==> src/rtl/blkmv_pkg.sv <==
// Shared types and constants for the block copy/fill engine.
package blkmv_pkg;

    typedef enum logic [2:0] {
        IDLE,
        COPY_RD,
        COPY_WR,
        FILL,
        DONE
    } blkmv_state_t;

    localparam logic OP_COPY = 1'b0;
    localparam logic OP_FILL = 1'b1;

endpackage

==> src/rtl/mem_block_mover_if.sv <==
// Control, core-side and memory-side bundle of mem_block_mover.
// SNACKS_BLKMV_CSUM_EN adds the Csum signal.
interface mem_block_mover_if #(
    parameter int AW = 8
);
    logic          Start;
    logic          Op;
    logic [AW-1:0] SrcAddr;
    logic [AW-1:0] DstAddr;
    logic [AW:0]   Len;
    logic [7:0]    FillVal;
    logic [AW-1:0] CpuAddress;
    logic          CpuWriteMem;
    logic [7:0]    CpuDataIn;
    logic [7:0]    CpuDataOut;
    logic [AW-1:0] MemAddress;
    logic          MemWriteMem;
    logic [7:0]    MemDataIn;
    logic [7:0]    MemDataOut;
    logic          Busy;
    logic          Done;
`ifdef SNACKS_BLKMV_CSUM_EN
    logic [7:0]    Csum;
`endif

    modport slave (
`ifdef SNACKS_BLKMV_CSUM_EN
        output Csum,
`endif
        input  Start, Op, SrcAddr, DstAddr,
        input  Len, FillVal,
        input  CpuAddress, CpuWriteMem, CpuDataIn,
        input  MemDataOut,
        output CpuDataOut, MemAddress,
        output MemWriteMem, MemDataIn,
        output Busy, Done
    );

    modport master (
`ifdef SNACKS_BLKMV_CSUM_EN
        input  Csum,
`endif
        output Start, Op, SrcAddr, DstAddr,
        output Len, FillVal,
        output CpuAddress, CpuWriteMem, CpuDataIn,
        output MemDataOut,
        input  CpuDataOut, MemAddress,
        input  MemWriteMem, MemDataIn,
        input  Busy, Done
    );

endinterface

==> src/rtl/mem_block_mover.sv <==
// memcpy/memset engine in front of the data memory port.
// SNACKS_BLKMV_CSUM_EN adds a running sum of written bytes on Csum.
module mem_block_mover #(
    parameter int AW = 8
) (
    input logic              CLK,
    input logic              ResetN,
    mem_block_mover_if.slave bus
);
    import blkmv_pkg::*;

    localparam logic [AW:0] CntOne = {{AW{1'b0}}, 1'b1};

    blkmv_state_t  state_q;
    logic [AW-1:0] src_q;
    logic [AW-1:0] dst_q;
    logic [AW:0]   cnt_q;
    logic [7:0]    fill_q;
    logic [7:0]    buf_q;
`ifdef SNACKS_BLKMV_CSUM_EN
    logic [7:0]    csum_q;
`endif

    logic [AW-1:0] addr_d;
    logic          we_d;
    logic [7:0]    din_d;

    always_comb begin
        addr_d = bus.CpuAddress;
        we_d   = bus.CpuWriteMem;
        din_d  = bus.CpuDataIn;
        unique case (state_q)
            COPY_RD: begin
                addr_d = src_q;
                we_d   = 1'b0;
                din_d  = buf_q;
            end
            COPY_WR: begin
                addr_d = dst_q;
                we_d   = 1'b1;
                din_d  = buf_q;
            end
            FILL: begin
                addr_d = dst_q;
                we_d   = 1'b1;
                din_d  = fill_q;
            end
            default: ;
        endcase
    end

    assign bus.MemAddress  = addr_d;
    assign bus.MemWriteMem = we_d;
    assign bus.MemDataIn   = din_d;
    assign bus.CpuDataOut  = bus.MemDataOut;
    assign bus.Busy = (state_q == COPY_RD) ||
                      (state_q == COPY_WR) ||
                      (state_q == FILL);
    assign bus.Done = (state_q == DONE);
`ifdef SNACKS_BLKMV_CSUM_EN
    assign bus.Csum = csum_q;
`endif

    always_ff @(posedge CLK) begin
        if (!ResetN) begin
            state_q <= IDLE;
            src_q   <= '0;
            dst_q   <= '0;
            cnt_q   <= '0;
            fill_q  <= '0;
            buf_q   <= '0;
`ifdef SNACKS_BLKMV_CSUM_EN
            csum_q  <= '0;
`endif
        end else begin
            unique case (state_q)
                IDLE: begin
                    if (bus.Start) begin
                        src_q  <= bus.SrcAddr;
                        dst_q  <= bus.DstAddr;
                        cnt_q  <= bus.Len;
                        fill_q <= bus.FillVal;
`ifdef SNACKS_BLKMV_CSUM_EN
                        csum_q <= '0;
`endif
                        if (bus.Len == '0)
                            state_q <= DONE;
                        else if (bus.Op == OP_FILL)
                            state_q <= FILL;
                        else
                            state_q <= COPY_RD;
                    end
                end
                COPY_RD: begin
                    buf_q   <= bus.MemDataOut;
                    state_q <= COPY_WR;
                end
                COPY_WR: begin
                    src_q <= src_q + 1'b1;
                    dst_q <= dst_q + 1'b1;
                    cnt_q <= cnt_q - 1'b1;
`ifdef SNACKS_BLKMV_CSUM_EN
                    csum_q <= csum_q + buf_q;
`endif
                    state_q <= (cnt_q == CntOne) ? DONE : COPY_RD;
                end
                FILL: begin
                    dst_q <= dst_q + 1'b1;
                    cnt_q <= cnt_q - 1'b1;
`ifdef SNACKS_BLKMV_CSUM_EN
                    csum_q <= csum_q + fill_q;
`endif
                    state_q <= (cnt_q == CntOne) ? DONE : FILL;
                end
                DONE: state_q <= IDLE;
                default: state_q <= IDLE;
            endcase
        end
    end

endmodule

==> src/flat_wrapper.sv <==
// flat-port wrapper written by rule: the top's interface ports become plain ports
module mem_block_mover_flat import blkmv_pkg::*;
#(
    parameter int AW = 8
)
  (CLK, ResetN, bus_Start, bus_Op, bus_SrcAddr, bus_DstAddr, bus_Len, bus_FillVal, bus_CpuAddress, bus_CpuWriteMem, bus_CpuDataIn, bus_MemDataOut, bus_CpuDataOut, bus_MemAddress, bus_MemWriteMem, bus_MemDataIn, bus_Busy, bus_Done);
  mem_block_mover_if #(.AW(AW)) bus_i ();
  input logic CLK;
  input logic ResetN;
  input wire logic [$bits(bus_i.Start)-1:0] bus_Start;
  input wire logic [$bits(bus_i.Op)-1:0] bus_Op;
  input wire logic [$bits(bus_i.SrcAddr)-1:0] bus_SrcAddr;
  input wire logic [$bits(bus_i.DstAddr)-1:0] bus_DstAddr;
  input wire logic [$bits(bus_i.Len)-1:0] bus_Len;
  input wire logic [$bits(bus_i.FillVal)-1:0] bus_FillVal;
  input wire logic [$bits(bus_i.CpuAddress)-1:0] bus_CpuAddress;
  input wire logic [$bits(bus_i.CpuWriteMem)-1:0] bus_CpuWriteMem;
  input wire logic [$bits(bus_i.CpuDataIn)-1:0] bus_CpuDataIn;
  input wire logic [$bits(bus_i.MemDataOut)-1:0] bus_MemDataOut;
  output wire logic [$bits(bus_i.CpuDataOut)-1:0] bus_CpuDataOut;
  output wire logic [$bits(bus_i.MemAddress)-1:0] bus_MemAddress;
  output wire logic [$bits(bus_i.MemWriteMem)-1:0] bus_MemWriteMem;
  output wire logic [$bits(bus_i.MemDataIn)-1:0] bus_MemDataIn;
  output wire logic [$bits(bus_i.Busy)-1:0] bus_Busy;
  output wire logic [$bits(bus_i.Done)-1:0] bus_Done;
  assign bus_i.Start = bus_Start;
  assign bus_i.Op = bus_Op;
  assign bus_i.SrcAddr = bus_SrcAddr;
  assign bus_i.DstAddr = bus_DstAddr;
  assign bus_i.Len = bus_Len;
  assign bus_i.FillVal = bus_FillVal;
  assign bus_i.CpuAddress = bus_CpuAddress;
  assign bus_i.CpuWriteMem = bus_CpuWriteMem;
  assign bus_i.CpuDataIn = bus_CpuDataIn;
  assign bus_i.MemDataOut = bus_MemDataOut;
  assign bus_CpuDataOut = bus_i.CpuDataOut;
  assign bus_MemAddress = bus_i.MemAddress;
  assign bus_MemWriteMem = bus_i.MemWriteMem;
  assign bus_MemDataIn = bus_i.MemDataIn;
  assign bus_Busy = bus_i.Busy;
  assign bus_Done = bus_i.Done;
  mem_block_mover #(.AW(AW)) u_core (.CLK(CLK), .ResetN(ResetN), .bus(bus_i));
endmodule
==> config.mk <==
export PLATFORM = asap7
export DESIGN_NAME = mem_block_mover_flat
export DESIGN_NICKNAME = d
export VERILOG_FILES = /design/src/rtl/blkmv_pkg.sv /design/src/rtl/mem_block_mover_if.sv /design/src/rtl/mem_block_mover.sv /design/src/flat_wrapper.sv
export SDC_FILE = /design/constraint.sdc
export NUM_CORES = 1
export LEC_CHECK = 0
export ABC_AREA = 1
export BUFFER_PORTS_ARGS = -buffer_cell BUFx2_ASAP7_75t_R
export CAP_MARGIN = 10
export CORE_MARGIN = 1
export CORE_UTILIZATION = 50
export CORNER = BC
export DETAILED_ROUTE_END_ITERATION = 10
export PLACE_DENSITY_LB_ADDON = 0.25
export RECOVER_POWER = 25
export SKIP_LAST_GASP = 1
export SLEW_MARGIN = 25
export SYNTH_ARGS = -nofsm -noshare
export SYNTH_HDL_FRONTEND = slang
export SYNTH_SLANG_ARGS = --single-unit
==> constraint.sdc <==
# times in ps, capacitances in fF
create_clock -name CLK -period 300 [get_ports CLK]
set_input_delay 90 -clock CLK [delete_from_list [all_inputs] [get_ports CLK]]
set_output_delay 90 -clock CLK [all_outputs]
set_load 2 [all_outputs]
==> results of run 1 <==
==> sequential cells by signal, summed over array words and instances, names as in the netlist <==
register	count
u_core.buf_q	8
u_core.cnt_q	9
u_core.dst_q	8
u_core.fill_q	8
u_core.src_q	8
u_core.state_q	3
==> per-stage QoR <==
| step | total power, mW | util [%] | instance area [µm²] | hold slack [ps] |
|---|---|---|---|---|
| 5_1_grt | 0.8819 | 62.55 | 51.16 | 42.80 |
| 6_report | 0.8540 | 62.55 | 51.16 | 41.58 |
| 4_1_cts | 0.8520 | 62.21 | 50.88 | 41.59 |
| 3_5_place_dp | 0.7357 | 60.68 | 49.63 | 39.81 |
| 3_3_place_gp | 0.7326 | 60.68 | 49.63 | 40.17 |
| 2_1_floorplan | 0.6740 | - | 42.76 | 38.87 |
==> routing by layer <==
layer / share of wire, % / up-vias / wire (µm) / GRT usage (%)
M3: 46 / 215 / 420 / 17.13
M1: - / 1402 / - / -
M7: 0 / - / 0 / 0
M2: 39 / 1817 / 354 / 19.47
M4: 10 / 51 / 95 / 3.131
M5: 4.8 / 0 / 44 / 3.117
M6: 0 / 0 / 0 / 0
==> synth_stat cells <==
master and number:
NAND2x1 30, XOR2x2 2, AND4x1 2, BUFx2 19
AO32x1 8, AND2x4 1, BUFx6f 3, OR3x1 1
NOR2x1 26, NAND3x1 3, INVx2 4, AO21x1 33
OAI21x1 14, NAND2x2 2, AOI21x1 22, BUFx3 3
INVx3 1, INVx5 1, DFFHQNx1 44, BUFx12f 1
NOR2x2 5, AO221x1 8, NOR3x1 1, AND2x2 8
AOI221x1 3, OA211x2 2, INVx1 46, OA21x2 52
AOI211x1 1, AND3x1 17, OAI22x1 1
==> area by class of cell <==
| cell class | count | area, µm² | share of cell area, % |
|---|---|---|---|
| Sequential cell | 44 | 12.86 | 25.14 |
| Clock buffer | 5 | 0.3645 | 0.7125 |
| Multi-Input combinational cell | 243 | 25.27 | 49.39 |
| Timing Repair Buffer | 106 | 8.048 | 15.73 |
| Clock inverter | 3 | 0.2770 | 0.5415 |
| Tap cell | 66 | 1.925 | 3.762 |
| Inverter | 52 | 2.420 | 4.731 |
==> repair_timing <==
action | in CTS | in global routing
gates cloned | 0 | 1
setup buffers | 5 | 3
gates resized for setup | 4 | 2
endpoints found under the setup margin | 16 | 8
pin swaps | 0 | 1
==> cell families (layout without fill, tap and decap cells) <==
kind of cell | after synthesis | count (layout)
AOI/OAI and AO/OA | 144 | 144
and+or+nand+nor | 96 | 97
buffers and inverters | 78 | 166
DFF | 44 | 44
xor gates and xnor gates | 2 | 2
==> power by group <==
part / switching [mW] / internal [mW]
clock: 0.0839 / 0.0312
combinational: 0.229 / 0.192
sequential: 0.0327 / 0.285
total: 0.345 / 0.508
==> worst paths after layout <==
kind                           from           endpoint  slack [ps]  cells past startpoint
setup / recovery  u_core.state_q[2]  bus_MemAddress[0]           6                      5
hold / removal      u_core.dst_q[3]    u_core.dst_q[3]          42                      1
setup reg to reg  u_core.state_q[0]    u_core.dst_q[1]          56                      9
hold reg to reg     u_core.dst_q[3]    u_core.dst_q[3]          42                      1
==> critical path: stages, from the launching register on <==
cell and delay (ps):
DFFHQNx2 58, INVx3 18, NOR2x1 23, AO32x1 28
AO21x1 16, BUFx2 15
==> flow_summary.yaml, run 1 <==
outcome:
  outcome: "finished clean"
sta:
  finalSetupViolations: 0
  min_period_over_period_pct: 97.87
  rsz0062_at_grt: "false"
  fmax_mhz: 3406
  setup_slack_ps: 6.392
  final_hold_viol_count: 0
  finClkSkew_ps: 4.133
  tightest_slew_ps: 77.12
  maxSlewViolCount: 0
  period_needed_ps: 293.6
  relSlewSlack_pct: 75.90
  fin_setup_tns_ps: 0
clock_tree:
  cts_sinks: 44
  tritoncts: "done"
  clockBufferDepth: 2
  clock-root-buffer: "BUFx2"
  cts_hold_buf: 0
  cts_buffers: 5
  clock_latency_ps: 42
  cts.reportedPaths.clkPinSlew_ps: 34
  htree_levels: 2
synthesis:
  yosysWarnings: 1
  yosys.area_share.simple_pct: 21.48
  ys_ff_latch: 44
  synth_largest_area_cell: "DFFHQNx1"
  synth.top_cell.area_share_pct: 30.00
  synth.distinct_cells: 31
  synth-compound-area-share_pct: 36.62
  synth_area_leaders: "DFFHQNx1 (30%), OA21x2 (12%), AO21x1 (6.8%), NAND2x1 (6.1%), AOI21x1 (6.0%)"
  synth_seq_area_share_pct: 30.00
  avgSynthCellArea_um2: 0.1175
  synthesis.nets: 426
  synth_comb_area_leader: "compound AO/OA/AOI/OAI gates"
  syn_area_um2: 42.76
  synthXorXnorAreaFrac_pct: 0.7501
  synthAdderAreaFrac_pct: 0
  netlist_instances: 364
die:
  dieArea_um2: 126.5
  core_um2: 81.79
  ioPinCount: 89
  die_x_um: 11.25
  fp-row-count: 33
  start_util_pct: 52.28
  die_h_um: 11.25
critical_path:
  crit_required_ps: 210
  cp_max_fo: 9
  path_class: "register to output port"
  start_kind: "register"
  worstSetupEndpointType: "output port"
  arrival_ps: 204
cells_and_area:
  nFillCells: 492
  layout_common_cells: "BUFx2 (97), OA21x2 (52), INVx1 (47)"
  area_growth_pct: 19.64
  final_cells: 519
  drive_gt1_share_pct: 42.83
  nNetsFinal: 514
  insertedDiodeCount: 0
  layout_commonest_cell: "BUFx2"
route:
  wire_per_inst_um: 1.765
  drtIter0Drc: 133
  dr_total_vias: 3485
  vias_per_cell: 6.715
  dr.pass1.iters: 4
  ant_nets: 0
  drc: 0
  totalWireLength_um: 916
power_and_ir_drop:
  p_leak_nw: 29.57
  p_per_area_nw_per_um2: 16690
  ir_drop_uv: 4187
run:
  drv_cap: 0
global_routing:
  grt_max_degree: 29
  globalRouteOverflowTotal: 0
  grt_pass1_wl_mm: 1.443
  grt_pass1_vias: 3269
  grt_util_all_layers_pct: 8.773
placement:
  routabilityCongestion: 0.5436
  hpwl_um: 696.7
  dpl_worst_slack_ps: 39.32
  dp_cells: 502
  port_buffers: 88
min_path:
  worst_hold_path_type: "register to register"
Note: power is estimated with default switching activity, not from simulation.
==> inputs of run 2 (changes only) <==
- ABC_AREA: 1 -> unset
==> run 2 against run 1 <==
  * Core utilization shrank 2.4 points
  * Register-to-register slack lost 28 ps
  * Critical endpoint is now bus_MemAddress[6]
  * Critical path depth shrank 1
  * Via count grew 6.4%
  * Total power grew 1.2%
  * Sequential share of layout area shrank 0.40 points
  * Cell count shrank 1.9%
  * Synthesized area grew 4.3%
  * First-iteration DRC count shrank 41%
  * Clock skew grew 0.076 ps
==> flow_summary.yaml, run 2 <==
synthesis:
  avgSynthCellArea_um2: 0.1209
  synth_seq_area_share_pct: 28.76
  async_flop_share_pct: 0
  ys_ff_latch: 44
  synth.distinct_cells: 38
  synth.top_cell.area_share_pct: 28.76
  ys_top_cells_by_count: "DFFHQNx1 (44), BUFx2 (32), INVx1 (32)"
  synth_largest_area_cell: "DFFHQNx1"
  syn_area_um2: 44.62
  netlist_instances: 369
  yosysWarnings: 1
  yosysMostFrequentCell: "DFFHQNx1"
  synth_area_leaders: "DFFHQNx1 (29%), OA211x2 (7.1%), NAND2x1 (5.5%), AND3x1 (5.3%), OA21x2 (5.3%)"
  synth_ff_type: "DFFHQNx1"
  synthesis.nets: 431
min_path:
  worst_hold_path_type: "register to register"
power_and_ir_drop:
  ir_drop_uv: 3967
  power_frac_clock_pct: 12.6
  seqPwrFrac_pct: 37.5
  p_int_uw: 527.5
  p_sw_uw: 336.8
  power_frac_comb_pct: 50.0
  p_sw_share_pct: 38.96
  p_per_area_nw_per_um2: 16670
  p_leak_nw: 30.31
die:
  fp-row-count: 34
  die_x_um: 11.45
  dieArea_um2: 131.0
  ioPinCount: 89
  die_h_um: 11.45
  core_um2: 86.26
  start_util_pct: 51.72
global_routing:
  globalRouteOverflowTotal: 0
  grt_pass1_wl_mm: 1.663
  grt_max_degree: 23
  grt_pass1_vias: 3518
  grt_util_all_layers_pct: 9.546
clock_tree:
  tritoncts: "done"
  cts.reportedPaths.clkPinSlew_ps: 32
  clock-root-buffer: "BUFx2"
  clock_latency_ps: 42
  clockBufferDepth: 2
  htree_levels: 2
  cts_sinks: 44
  cts_buffers: 5
sta:
  period_needed_ps: 292.5
  final_hold_viol_count: 0
  finalSetupViolations: 0
  rsz0062_at_grt: "false"
  tightest_slew_ps: 109.6
  maxSlewViolCount: 0
  finClkSkew_ps: 4.209
  fin_setup_tns_ps: 0
  relSlewSlack_pct: 65.76
  min_period_over_period_pct: 97.50
  fmax_mhz: 3419
placement:
  routabilityCongestion: 0.5470
  hpwl_um: 805.7
  port_buffers: 88
critical_path:
  timing.critical_path.from: "u_core.state_q[2]"
  worstSetupEndpointType: "output port"
  rrSetupSlack_ps: 28
  crit_path_end: "bus_MemAddress[6]"
  start_kind: "register"
  path_class: "register to output port"
  arrival_ps: 202
  r2r-end: "u_core.src_q[1]"
  crit_required_ps: 210
  reg2reg_from: "u_core.state_q[1]"
  cp_max_fo: 21
  reg2regPathDepth: 6
run:
  drv_cap: 0
route:
  vias_per_cell: 7.285
  wl_m2_um: 410
  drtIter0Drc: 78
  dr.pass1.iters: 4
  routed-wl-m3_um: 476
  drc: 0
  routed-wl-m4_um: 91
  totalWireLength_mm: 1.031
  dr_total_vias: 3708
  wire_per_inst_um: 2.026
  ant_nets: 0
outcome:
  outcome: "finished clean"
cells_and_area:
  largest_reg_flops: 9
  layout_common_cells: "BUFx2 (94), DFFHQNx1 (44), INVx1 (32)"
  top_register: "u_core.cnt_q"
  area_growth_pct: 16.24
  layout_commonest_cell: "BUFx2"
  utilization_pct: 60.13
  drive_gt1_share_pct: 44.22
  nNetsFinal: 502
  insertedDiodeCount: 0
run 2: layout make-up:
class	count	area [µm²]
multi-input combinational	249	26.90
sequential	44	12.83
fill	499	34.39
clock inverter	3	0.2187
inverter	35	1.618
clock buffer	5	0.3645
tap	68	1.983
timing repair buffer	105	7.946
run 2: cell families after synthesis:
family                    count (synthesis)  share of synthesized area, %
and+or+nand+nor                         108                         22.52
buffers and inverters                    76                         10.92
AOI/OAI and AO/OA                       140                         37.45
xor gates and xnor gates                  1                        0.3595
DFF                                      44                         28.76
run 2: worst min-delay path by stage:
stage | startpoint | endpoint | slack, ps | cells after the start
floorplan | u_core.cnt_q[6] | u_core.cnt_q[6] | 49 | 2
global placement | u_core.cnt_q[6] | u_core.cnt_q[6] | 50 | 2
detailed placement | u_core.cnt_q[2] | u_core.cnt_q[2] | 50 | 2
CTS | u_core.cnt_q[2] | u_core.cnt_q[2] | 52 | 2
global route | u_core.cnt_q[2] | u_core.cnt_q[2] | 54 | 2
finish | u_core.cnt_q[2] | u_core.cnt_q[2] | 52 | 2
run 2: power groups by stage:
stage / registers, mW / logic [mW] / clock network, mW
floorplan: 0.322 / 0.364 / 0
global placement: 0.333 / 0.419 / 0
detailed placement: 0.333 / 0.423 / 0
CTS: 0.324 / 0.429 / 0.109
global route: 0.326 / 0.452 / 0.116
finish: 0.324 / 0.432 / 0.109
run 2: metal layers:
layer | vias to the layer above | GRT usage [%] | part of all wire (%)
M4 | 53 | 2.495 | 8.8
M6 | 0 | 0 | 0
M2 | 1936 | 22.97 | 40
M7 | - | 0 | 0
M3 | 234 | 17.80 | 46
M1 | 1485 | - | -
M5 | 0 | 3.451 | 5.0
run 2: timing repair:
action                                  CTS  global route
setup buffers                             4             1
hold buffers                              0             0
endpoints found under the setup margin   16            12
pin swaps                                 0             1
endpoints found under the hold margin     0             0
gates resized for setup                   1             1
run 2: stage by stage:
stage / cells / instance area (µm²) / hold WS [ps] / total power, mW / setup WS, ps
4_1_cts: 508 / 51.80 / 51.98 / 0.8620 / 4.363
3_3_place_gp: 496 / 50.86 / 50.43 / 0.7522 / 38.04
3_5_place_dp: 496 / 50.86 / 50.44 / 0.7565 / 34.76
5_1_grt: 509 / 51.86 / 53.72 / 0.8943 / 0.5082
2_1_floorplan: 369 / 44.61 / 48.66 / 0.6862 / 53.06
6_report: 509 / 51.86 / 52.08 / 0.8643 / 7.513
run 2: critical path, stage by stage, from the launching register on:
cell	delay, ps
DFFHQNx1	50
BUFx2	31
INVx3	28
AOI221x1	24
BUFx2	21
